==> src/rtl/even_parity_pkg.sv <==
// Shared types and helpers for the even-parity serial link (transmitter and checker).
package even_parity_pkg;

  typedef enum logic [2:0] {
    IDLE,
    START,
    DATA,
    PARITY,
    STOP
  } state_t;

  localparam logic START_BIT  = 1'b0;
  localparam logic STOP_BIT   = 1'b1;
  localparam logic IDLE_LEVEL = 1'b1;

  localparam int MAX_DATA_W = 16;

  // Callers zero-extend narrower words; zero bits do not change the parity.
  function automatic logic evenParity(input logic [MAX_DATA_W-1:0] word);
    return ^word;
  endfunction

endpackage

==> src/rtl/parity_bit_timer.sv <==
// Bit-time counter: strobes o_bit_tick on the last cycle of every CLKS_PER_BIT-cycle bit.
module parity_bit_timer #(
  parameter int CLKS_PER_BIT = 1
) (
  input  logic i_clk,
  input  logic i_rst,
  input  logic i_en,
  input  logic i_clear,
  output logic o_bit_tick
);

  localparam int CNT_W = $clog2(CLKS_PER_BIT + 1);
  localparam logic [CNT_W-1:0] LAST_CNT = CNT_W'(CLKS_PER_BIT - 1);

  logic [CNT_W-1:0] r_cnt;

  assign o_bit_tick = i_en && (r_cnt == LAST_CNT);

  // With CLKS_PER_BIT=1 the last count is 0, so the counter never leaves 0.
  always_ff @(posedge i_clk) begin
    if (i_rst || i_clear) begin
      r_cnt <= '0;
    end else if (o_bit_tick) begin
      r_cnt <= '0;
    end else if (i_en) begin
      r_cnt <= r_cnt + CNT_W'(1);
    end
  end

endmodule

==> src/rtl/even_parity_serial_tx.sv <==
// Even-parity UART-style transmitter: start bit, DATA_W data bits LSB first, parity, stop.
module even_parity_serial_tx
  import even_parity_pkg::*;
#(
  parameter int DATA_W       = 8,
  parameter int CLKS_PER_BIT = 1
) (
  input  logic              i_clk,
  input  logic              i_rst,
  input  logic [DATA_W-1:0] i_data_in,
  input  logic              i_data_valid,
  output logic              o_data_ready,
  output logic              o_tx_out,
  output logic              o_tx_busy,
  output logic              o_parity_out,
  output logic              o_frame_done
);

  localparam int BIT_W = $clog2(DATA_W + 1);
  localparam logic [BIT_W-1:0] LAST_BIT = BIT_W'(DATA_W - 1);

  state_t            r_state;
  state_t            w_stateNext;
  logic [DATA_W-1:0] r_shift;
  logic [DATA_W-1:0] w_shiftNext;
  logic [BIT_W-1:0]  r_bitCnt;
  logic [BIT_W-1:0]  w_bitCntNext;
  logic              r_tx;
  logic              r_ready;
  logic              r_busy;
  logic              r_parity;
  logic              r_done;
  logic              w_txNext;
  logic              w_doneNext;
  logic              w_parityNext;
  logic              w_accept;
  logic              w_bitTick;
  logic              w_timerEn;

  assign w_accept  = i_data_valid && r_ready;
  assign w_timerEn = (r_state != IDLE);

  parity_bit_timer #(
    .CLKS_PER_BIT(CLKS_PER_BIT)
  ) u_timer (
    .i_clk      (i_clk),
    .i_rst      (i_rst),
    .i_en       (w_timerEn),
    .i_clear    (w_accept),
    .o_bit_tick (w_bitTick)
  );

  // Outputs are computed from the next state so every port comes straight from a flop.
  always_comb begin
    w_stateNext  = r_state;
    w_shiftNext  = r_shift;
    w_bitCntNext = r_bitCnt;
    w_parityNext = r_parity;
    w_doneNext   = 1'b0;
    w_txNext     = IDLE_LEVEL;

    case (r_state)
      IDLE: begin
        if (w_accept) begin
          w_stateNext  = START;
          w_shiftNext  = i_data_in;
          w_bitCntNext = '0;
          w_parityNext = evenParity(MAX_DATA_W'(i_data_in));
        end
      end
      START: begin
        if (w_bitTick) w_stateNext = DATA;
      end
      DATA: begin
        if (w_bitTick) begin
          w_shiftNext  = r_shift >> 1;
          w_bitCntNext = r_bitCnt + BIT_W'(1);
          if (r_bitCnt == LAST_BIT) w_stateNext = PARITY;
        end
      end
      PARITY: begin
        if (w_bitTick) w_stateNext = STOP;
      end
      STOP: begin
        if (w_bitTick) begin
          w_stateNext = IDLE;
          w_doneNext  = 1'b1;
        end
      end
      default: w_stateNext = IDLE;
    endcase

    case (w_stateNext)
      IDLE:    w_txNext = IDLE_LEVEL;
      START:   w_txNext = START_BIT;
      DATA:    w_txNext = w_shiftNext[0];
      PARITY:  w_txNext = w_parityNext;
      STOP:    w_txNext = STOP_BIT;
      default: w_txNext = IDLE_LEVEL;
    endcase
  end

  always_ff @(posedge i_clk) begin
    if (i_rst) begin
      r_state  <= IDLE;
      r_shift  <= '0;
      r_bitCnt <= '0;
      r_tx     <= IDLE_LEVEL;
      r_ready  <= 1'b1;
      r_busy   <= 1'b0;
      r_parity <= 1'b0;
      r_done   <= 1'b0;
    end else begin
      r_state  <= w_stateNext;
      r_shift  <= w_shiftNext;
      r_bitCnt <= w_bitCntNext;
      r_tx     <= w_txNext;
      r_ready  <= (w_stateNext == IDLE);
      r_busy   <= (w_stateNext != IDLE);
      r_parity <= w_parityNext;
      r_done   <= w_doneNext;
    end
  end

  assign o_data_ready = r_ready;
  assign o_tx_out     = r_tx;
  assign o_tx_busy    = r_busy;
  assign o_parity_out = r_parity;
  assign o_frame_done = r_done;

endmodule

==> config.mk <==
export PLATFORM = asap7
export DESIGN_NAME = even_parity_serial_tx
export DESIGN_NICKNAME = d
export VERILOG_FILES = /design/src/rtl/even_parity_pkg.sv /design/src/rtl/parity_bit_timer.sv /design/src/rtl/even_parity_serial_tx.sv
export SDC_FILE = /design/constraint.sdc
export NUM_CORES = 1
export LEC_CHECK = 0
export BUFFER_PORTS_ARGS = -buffer_cell BUFx2_ASAP7_75t_R
export CORE_ASPECT_RATIO = 0.7
export CORE_MARGIN = 1.2
export CORE_UTILIZATION = 45
export CORNER = BC
export DETAILED_ROUTE_END_ITERATION = 8
export PLACE_DENSITY = 0.71
export SLEW_MARGIN = 20
export SYNTH_ARGS = -nofsm -noshare
export SYNTH_HDL_FRONTEND = slang
export SYNTH_SLANG_ARGS = --single-unit
export TNS_END_PERCENT = 1
==> constraint.sdc <==
# times in ps, capacitances in fF
create_clock -name i_clk -period 540 [get_ports i_clk]
set_input_delay 81 -clock i_clk [delete_from_list [all_inputs] [get_ports i_clk]]
set_output_delay 81 -clock i_clk [all_outputs]
set_load 3 [all_outputs]
-- Word-level counts from Yosys, hierarchy flattened
Index checks and enable logic that the tools add are counted.
- bits in registers: 21
- input port bits: 11
- word-level logic and storage cells: 53
- $add $sub $neg: 2
- equality and inequality tests: 10
- multiplexer cells: 17
- bitwise gates (word level): 2
- reductions and logical operators: 12
- operators with widths (cell ; number):
    $mux W3 ; 6
    $mux W8 ; 2
    $pmux W8 S2 ; 1
    $reduce_xor A16 Y1 ; 1
    $pmux W3 S5 ; 1
    $eq A3 B2 Y1 const B ; 4
    $mux W4 ; 2
    $pmux W4 S2 ; 1
    $eq A3 B1 Y1 const B ; 2
    $logic_not A3 Y1 ; 2
    $reduce_bool A3 Y1 ; 2
    $add A4 B1 Y4 const B ; 1
    $eq A4 B3 Y1 const B ; 1
    $ne A2 B1 Y1 const B ; 2
    $reduce_or A2 Y1 ; 2
    $eq A3 B3 Y1 const B ; 1
    $mux W1 ; 3
    $pmux W1 S3 ; 1
    $reduce_and A3 Y1 ; 1
    $logic_and A1 B1 Y1 ; 2
    $not A1 Y1 ; 2
    $reduce_bool A2 Y1 ; 1
    $add A1 B1 Y1 const B ; 1
    $logic_or A1 B1 Y1 ; 1

-- Depth between registers and ports, before layout
Gate-level depths: netlist of run 1.
- word-level depth: 6
- mapped depth: 6
- mapped depth without buffers: 5

-- Modules after synthesis
A second synthesis of run 1 with hierarchy kept.
- cells, all modules: 125
- area, all modules: 16.446 sq um
- modules (own cells, without submodules) (module ; instances ; cells each ; area an instance (sq um)):
    even_parity_serial_tx ; 1 ; 121 ; 15.907
    parity_bit_timer ; 1 ; 4 ; 0.539

-- Least setup slack after synthesis of run 1
Ideal clock, no wire load.
- kind: in2reg
- start: input i_data_valid
- end: register r_tx (netlist: o_tx_out)
- setup time: 15.3 ps
- arrival time: 193.7 ps
- path slack: 331.0 ps
- stages on the path: 6
- buffers on the path: 1
- cells stage by stage: INVx1 -> OR4x2 -> OA211x2 -> BUFx6f -> NOR2x1 -> AO221x2
- longest elaborated chain between the ends: 5
- elaborated cells on any way between the ends: 11
- those cells by class: eq/ne: 3; mux: 7; reduce/logical: 1
- RTL lines (what ; RTL line ; RTL):
    from (decl) ; even_parity_serial_tx.sv:11 ; input logic i_data_valid,
    $logic_and A1 B1 Y1 (*) ; even_parity_serial_tx.sv:40 ; assign w_accept = i_data_valid && r_ready;
    $mux W3 ; even_parity_serial_tx.sv:64 ; if (w_accept) begin
    $pmux W3 S5 ; even_parity_serial_tx.sv:62 ; case (r_state)
    $eq A3 B2 Y1 or $eq A3 B1 Y1 (tied branches) ; even_parity_serial_tx.sv:93 ; case (w_stateNext)
    $pmux W1 S3 (*) ; even_parity_serial_tx.sv:93 ;
    to (signal assigned) ; even_parity_serial_tx.sv:117 ; r_tx <= w_txNext;
    to (decl) ; even_parity_serial_tx.sv:28 ; logic r_tx;
Every way passes the cells marked *; elsewhere a longest branch is shown, timed or not. The select of a mux whose other input is x is not followed.
A chain may end at the register's enable or synchronous reset.

-- Final worst setup path of run 1
- start: register r_state[1]
- end: register r_tx (netlist: o_tx_out)
- longest elaborated chain between the ends: 6
- elaborated cells on any way between the ends: 21
- those cells by class: eq/ne: 7; mux: 11; reduce/logical: 3
- RTL lines (what ; RTL line ; RTL):
    from (decl) ; even_parity_serial_tx.sv:22 ; state_t r_state;
    from (signal assigned) ; even_parity_serial_tx.sv:114 ; r_state <= w_stateNext;
    $reduce_bool A3 Y1 ; even_parity_serial_tx.sv:41 ; assign w_timerEn = (r_state != IDLE);
    $logic_and A1 B1 Y1 ; parity_bit_timer.sv:17 ; assign o_bit_tick = i_en && (r_cnt == LAST_CNT);
    $mux W3, on equally long branches ; -- ;
    $pmux W3 S5 ; even_parity_serial_tx.sv:62 ;
    $eq A3 B2 Y1 or $eq A3 B1 Y1 (tied branches) ; even_parity_serial_tx.sv:93 ;
    $pmux W1 S3 (*) ; even_parity_serial_tx.sv:93 ;
Marks and branches as above.

==> flow_metrics.env, run 1 <==
export IMPL_synth_top_cells_by_count="INVx1 (23), DFFHQNx1 (21), NOR2x1 (10)"
export IMPL_grt_max_degree=15
export IMPL_core_um2=31.5
export IMPL_crit_arrival_ps=233
export IMPL_setup_tns_ps=0
export IMPL_cts_buffer_depth=2
export IMPL_ys_ff_latch=21
export IMPL_clock_skew_ps=3.06
export IMPL_max_slew_margin_rel=0.838
export IMPL_grt_ovfl_total=0
export IMPL_grt_pass1_vias=940
export IMPL_dp_hpwl_um=184
export IMPL_numPlacedInstances=159
export IMPL_place_congestion=0.485
export IMPL_cp_slowest_stage_delay_ps=53
export IMPL_holdBufCountCts=0
export IMPL_num_vias=1007
export IMPL_cts_buffers=3
export IMPL_synth_cells=114
export IMPL_fin_crit_ps=206
export IMPL_nets=141
export IMPL_insertion_delay_ps=35
export IMPL_hold_viol=0
export IMPL_cts_tree="done"
export IMPL_clkTransAtPathRegs_ps=26
export IMPL_syn_area_per_cell_um2=0.132
export IMPL_diodes=0
export IMPL_synthesis_nets=125
export IMPL_hold_ws_ps=46.5
export IMPL_rsz0062_at_grt="false"
export IMPL_fin_cells=163
export IMPL_drc=0
export IMPL_ir_drop_mv=1.31
export IMPL_n_fill_cell=175
export IMPL_die_h_um=7.25
export IMPL_totalWireLength_um=240
export IMPL_status="finished, final reports clean"
export IMPL_synth_top_area_share=0.406
export IMPL_cp_start_kind="flip-flop"
export IMPL_synth_seq_area_share=0.406
export IMPL_final_setup_viol_count=0
export IMPL_p_leak_uw=0.00975
export IMPL_max_slew_worst_pin_slew_ps=51.8
export IMPL_grt_usage=0.0474
export IMPL_synth_main_ff_cell="DFFHQNx1"
export IMPL_worst_path_max_fanout=14
export IMPL_cp_slowest_cell="DFFHQNx1"
export IMPL_cts_setup_buffers=0
export IMPL_yosysTopAreaCell="DFFHQNx1"
export IMPL_area_growth_pct=13.3
export IMPL_end_kind="flip-flop"
export IMPL_fmax_mhz=4850
export IMPL_start_util=0.479
export IMPL_min_period_over_period=0.382
export IMPL_cap_violations=0
export IMPL_dieArea_um2=67.5
export IMPL_postCtsResizedCells=0
export IMPL_synth_area_um2=15.1
export IMPL_drt_iter0_markers=9
export IMPL_die_w_um=9.32
export IMPL_yosysMostFrequentCell="INVx1"
export IMPL_synth_area_leaders="DFFHQNx1 (41%), OA222x2 (7.0%), INVx1 (6.7%)"
export IMPL_min_path_type="reg2reg"
export IMPL_synthArstFlopShare=0
export IMPL_cts_sinks=21
export IMPL_io_buffers=15
export IMPL_viasPerCell=6.18
export IMPL_finalMaxSlewViolations=0
export IMPL_post_drt_wl_per_cell_um=1.47
export IMPL_final_core_util=0.543
export IMPL_crit_type="reg2reg"
export IMPL_synth_cell_types=26
export IMPL_yosys_warnings=1
export IMPL_ios=16
export IMPL_rows=17
export IMPL_worstPathCellList="INVx1, OR4x2, OA211x2, NOR2x1, AO221x2"
export IMPL_htreeDepth=1
export IMPL_clockRootBuffer="BUFx2"
export IMPL_powerDensity_nw_per_um2=7940
export IMPL_drive_gt1_frac=0.364
export IMPL_ant_nets=0
export IMPL_dr_pass1_iters=4
export IMPL_cp_data_required_time_ps=567
export IMPL_grt_pass1_wl_um=407
==> path summary, 6_finish.rpt <==
check                              to                startpoint  cells after the start  slack, ps
max               o_tx_out$_SDFF_PP1_     r_state[1]$_SDFF_PP0_                      5        334
min          r_bitCnt[2]$_SDFFE_PP0P_  r_bitCnt[2]$_SDFFE_PP0P_                      2         47
max reg2reg       o_tx_out$_SDFF_PP1_     r_state[1]$_SDFF_PP0_                      5        334
min reg2reg  r_bitCnt[2]$_SDFFE_PP0P_  r_bitCnt[2]$_SDFFE_PP0P_                      2         47
==> per-layer routing <==
| metal | vias to the layer above | track usage | routed length (um) |
|---|---|---|---|
| M7 | - | 0 | 0 |
| M6 | 0 | 0 | 0 |
| M5 | 0 | 0.0145 | 9 |
| M4 | 11 | 0.0275 | 27 |
| M3 | 66 | 0.0875 | 102 |
| M2 | 511 | 0.103 | 100 |
| M1 | 419 | - | - |
==> where the power goes <==
part | switching [uW] | total, uW | internal, uW
Clock | 17.8 | 27.7 | 9.94
Combinational | 18.9 | 38.4 | 19.5
Sequential | 3.89 | 69.7 | 65.8
Total | 40.6 | 136 | 95.2
==> through the flow <==
| stage | total power, uW | setup slack [ps] | instance area (um2) |
|---|---|---|---|
| detailed placement | 110 | 303 | 16.8 |
| global placement | 110 | 304 | 16.8 |
| floorplan | 105 | 331 | 15.1 |
| CTS | 136 | 336 | 17.1 |
| global route | 140 | 327 | 17.1 |
| finish | 136 | 334 | 17.1 |
==> kinds of logic (layout without fill, tap and decap cells) <==
| kind of cell | count (synthesis) | after routing | share of synthesized area |
|---|---|---|---|
| AND/OR/NAND/NOR | 33 | 33 | 0.203 |
| buffers and inverters | 27 | 42 | 0.0908 |
| flip-flops | 21 | 21 | 0.406 |
| AO/OA/AOI/OAI | 26 | 26 | 0.226 |
| XOR/XNOR | 7 | 7 | 0.0744 |
==> cell usage in the layout, fill, tap and decap left out, drive strengths merged <==
| cell | netlist | layout |
|---|---|---|
| OA222 | 6 | 6 |
| AO221 | 1 | 1 |
| OAI22 | 2 | 2 |
| AO211 | 1 | 1 |
| NAND2 | 4 | 4 |
| INV | 23 | 23 |
| XOR2 | 1 | 1 |
| AND5 | 1 | 1 |
| OR3 | 6 | 6 |
| OA211 | 4 | 4 |
| OR2 | 1 | 1 |
| OAI21 | 1 | 1 |
| AOI21 | 3 | 3 |
| AND3 | 3 | 3 |
| XNOR2 | 6 | 6 |
| NOR2 | 10 | 10 |
| AND4 | 2 | 2 |
| OA21 | 3 | 3 |
| OR4 | 3 | 3 |
| AND2 | 3 | 3 |
| AO21 | 5 | 5 |
| BUF | 4 | 19 |
| DFFHQN | 21 | 21 |
==> flip-flops by register name, indices dropped and copies added (netlist names) <==
| signal | cells |
|---|---|
| u_timer.r_cnt | 1 |
| o_frame_done | 1 |
| o_parity_out | 1 |
| o_tx_out | 1 |
| o_data_ready | 1 |
| o_tx_busy | 1 |
| r_shift | 8 |
| r_bitCnt | 4 |
| r_state | 3 |
==> area by class of cell <==
cell class                      instances  area [um2]  share of cell area
Multi-Input combinational cell         66        7.60               0.444
Clock buffer                            4       0.292              0.0171
Inverter                               23        1.01              0.0588
Tap cell                               34       0.991              0.0580
Timing Repair Buffer                   15        1.09              0.0639
Sequential cell                        21        6.12               0.358
==> critical path: cells and delay by family (launching register included) <==
kind / cells / cell delay (ps)
AOI/OAI and AO/OA: 2 / 64
buffers and inverters: 1 / 21
and+or+nand+nor: 2 / 59
DFF: 1 / 53
No activity file was read; power rests on OpenSTA's default activity.
==> run 2: changes to the inputs <==
- ABC_AREA: default -> 1
- clock period: 540 -> 190 ps (I/O delays scaled with it)
==> flow_metrics.env, run 2 <==
export IMPL_fmax_mhz=5590
export IMPL_nets=164
export IMPL_rsz0062_at_grt="false"
export IMPL_wl_m3_um=123
export IMPL_grt_max_degree=12
export IMPL_m2_length_um=115
export IMPL_core_um2=34.6
export IMPL_pre_cts_ws_ps=7.66
export IMPL_yosysMostFrequentCell="INVx1"
export IMPL_ys_ff_latch=21
export IMPL_setup_ws_ps=11.2
export IMPL_holdBufCountCts=0
export IMPL_synth_seq_area_share=0.376
export IMPL_synth_cells=128
export IMPL_hold_ws_ps=2.46
export IMPL_ff2ff_setup_slack_ps=11
export IMPL_fin_crit_ps=179
export IMPL_clockRootBuffer="BUFx2"
export IMPL_htreeDepth=1
export IMPL_synthesis_nets=139
export IMPL_largest_reg_flops=8
export IMPL_regMostFlops="r_shift"
export IMPL_yosys_warnings=1
export IMPL_die_w_um=9.59
export IMPL_hold_viol=0
export IMPL_finalMaxSlewViolations=0
export IMPL_die_h_um=7.44
export IMPL_cts_sinks=21
export IMPL_place_congestion=0.494
export IMPL_post_drt_wl_per_cell_um=1.43
export IMPL_ant_nets=0
export IMPL_yosysTopAreaCell="DFFHQNx1"
export IMPL_wl_m4_um=21
export IMPL_cp_start_kind="flip-flop"
export IMPL_synthArstFlopShare=0
export IMPL_cap_violations=0
export IMPL_insertion_delay_ps=35
export IMPL_min_period_over_period=0.941
export IMPL_ir_drop_mv=3.97
export IMPL_crit_type="reg2reg"
export IMPL_diodes=0
export IMPL_worst_path_max_fanout=6
export IMPL_end_kind="flip-flop"
export IMPL_clkTransAtPathRegs_ps=26
export IMPL_dieArea_um2=71.3
export IMPL_cp_slowest_cell="DFFHQNx1"
export IMPL_io_buffers=15
export IMPL_grt_ovfl_total=0
export IMPL_drt_iter0_markers=34
export IMPL_n_fill_cell=192
export IMPL_min_path_type="in2reg"
export IMPL_synth_top_area_share=0.376
export IMPL_cp_data_required_time_ps=218
export IMPL_syn_area_per_cell_um2=0.127
export IMPL_clock_skew_ps=2.75
export IMPL_status="finished, final reports clean"
export IMPL_synth_area_leaders="DFFHQNx1 (38%), NOR2x1 (8.1%), INVx1 (5.9%)"
export IMPL_num_vias=1105
export IMPL_cts_buffer_depth=2
export IMPL_crit_arrival_ps=207
export IMPL_synth_top_cells_by_count="INVx1 (22), DFFHQNx1 (21), NOR2x1 (15)"
export IMPL_setup_tns_ps=0
export IMPL_area_growth_pct=17.1
export IMPL_viasPerCell=5.88
export IMPL_drc=0
export IMPL_cts_buffers=3
export IMPL_grt_usage=0.0513
export IMPL_layout_commonest_cell="INVx1"
export IMPL_totalWireLength_um=269
export IMPL_synth_area_um2=16.3
export IMPL_dp_hpwl_um=216
export IMPL_synth_main_ff_cell="DFFHQNx1"
export IMPL_worstPathCellList="INVx4, NOR2x2, NAND2x2, INVx3, AO21x1, BUFx3, NOR2x1, OA21x2"
export IMPL_final_setup_viol_count=0
export IMPL_drive_gt1_frac=0.382
export IMPL_max_slew_worst_pin_slew_ps=62.8
export IMPL_grt_pass1_wl_um=470
export IMPL_cp_slowest_stage_delay_ps=49
export IMPL_reg_top3="r_shift (8), r_bitCnt (4), r_state (3)"
export IMPL_ios=16
export IMPL_cts_tree="done"
export IMPL_max_slew_margin_rel=0.804
export IMPL_dr_pass1_iters=2
export IMPL_start_util=0.471
export IMPL_final_cell_mix="INVx1 (22), DFFHQNx1 (20), BUFx2 (19), NOR2x1 (15)"
export IMPL_grt_pass1_vias=1066
export IMPL_synth_cell_types=25
export IMPL_rows=18
export IMPL_p_leak_uw=0.0121
export IMPL_powerDensity_nw_per_um2=21600
run 2: report_power, final:
part           total (uW)  leakage, uW  switching (uW)  internal (uW)
Sequential            199      0.00343            9.65            189
Clock                79.5     0.000174            51.3           28.2
Combinational         134      0.00846            70.8           62.9
Total                 412       0.0121             132            281
run 2: metrics by stage:
step	instance area [um2]	cells	power [uW]	util
final	19.1	188	412	0.551
after floorplan	16.3	128	314	-
after detailed placement	18.8	184	339	0.542
after global routing	19.1	188	427	0.551
after global placement	18.8	184	338	0.542
after CTS	19.1	188	413	0.551
run 2: per-layer routing:
| metal | global-route usage | up-vias | share of wire |
|---|---|---|---|
| M1 | - | 462 | - |
| M2 | 0.117 | 594 | 0.43 |
| M3 | 0.0919 | 38 | 0.46 |
| M4 | 0.0256 | 11 | 0.078 |
| M5 | 0.0176 | 0 | 0.033 |
| M6 | 0 | 0 | 0 |
| M7 | 0 | - | 0 |
run 2: worst paths after layout:
check                                  end                      from  cells after the start
setup / recovery   r_shift[6]$_SDFFE_PP0P_     r_state[2]$_SDFF_PP0_                      8
hold / removal    r_bitCnt[1]$_SDFFE_PP0P_                     i_rst                      2
setup reg to reg   r_shift[6]$_SDFFE_PP0P_     r_state[2]$_SDFF_PP0_                      8
hold reg to reg   r_bitCnt[1]$_SDFFE_PP0P_  r_bitCnt[1]$_SDFFE_PP0P_                      1
run 2: cell families (layout without fill, tap and decap cells):
kind of cell | Yosys count | in the layout | share of synthesized area
buf+inv | 27 | 51 | 0.0912
compound gates | 31 | 31 | 0.208
simple gates | 41 | 41 | 0.247
xor+xnor | 8 | 8 | 0.0787
flops | 21 | 21 | 0.376
run 2: area by class of cell:
class | instances | area, um2 | share of cell area
clock buffers | 4 | 0.292 | 0.0153
multi-input cells | 80 | 8.69 | 0.455
repair buffers | 23 | 1.79 | 0.0940
inverters | 24 | 1.12 | 0.0588
flip-flops and latches | 21 | 6.14 | 0.322
well taps | 36 | 1.05 | 0.0550
run 2: critical path: cells and delay by family (launching register included):
kind | cells | cell delay (ps)
flops | 1 | 49
compound gates | 2 | 46
simple gates | 3 | 31
buf+inv | 3 | 43
run 2: timing repair:
item                       CTS  global route
setup buffers                0             0
resized for setup            0             1
setup endpoints to repair    0             1
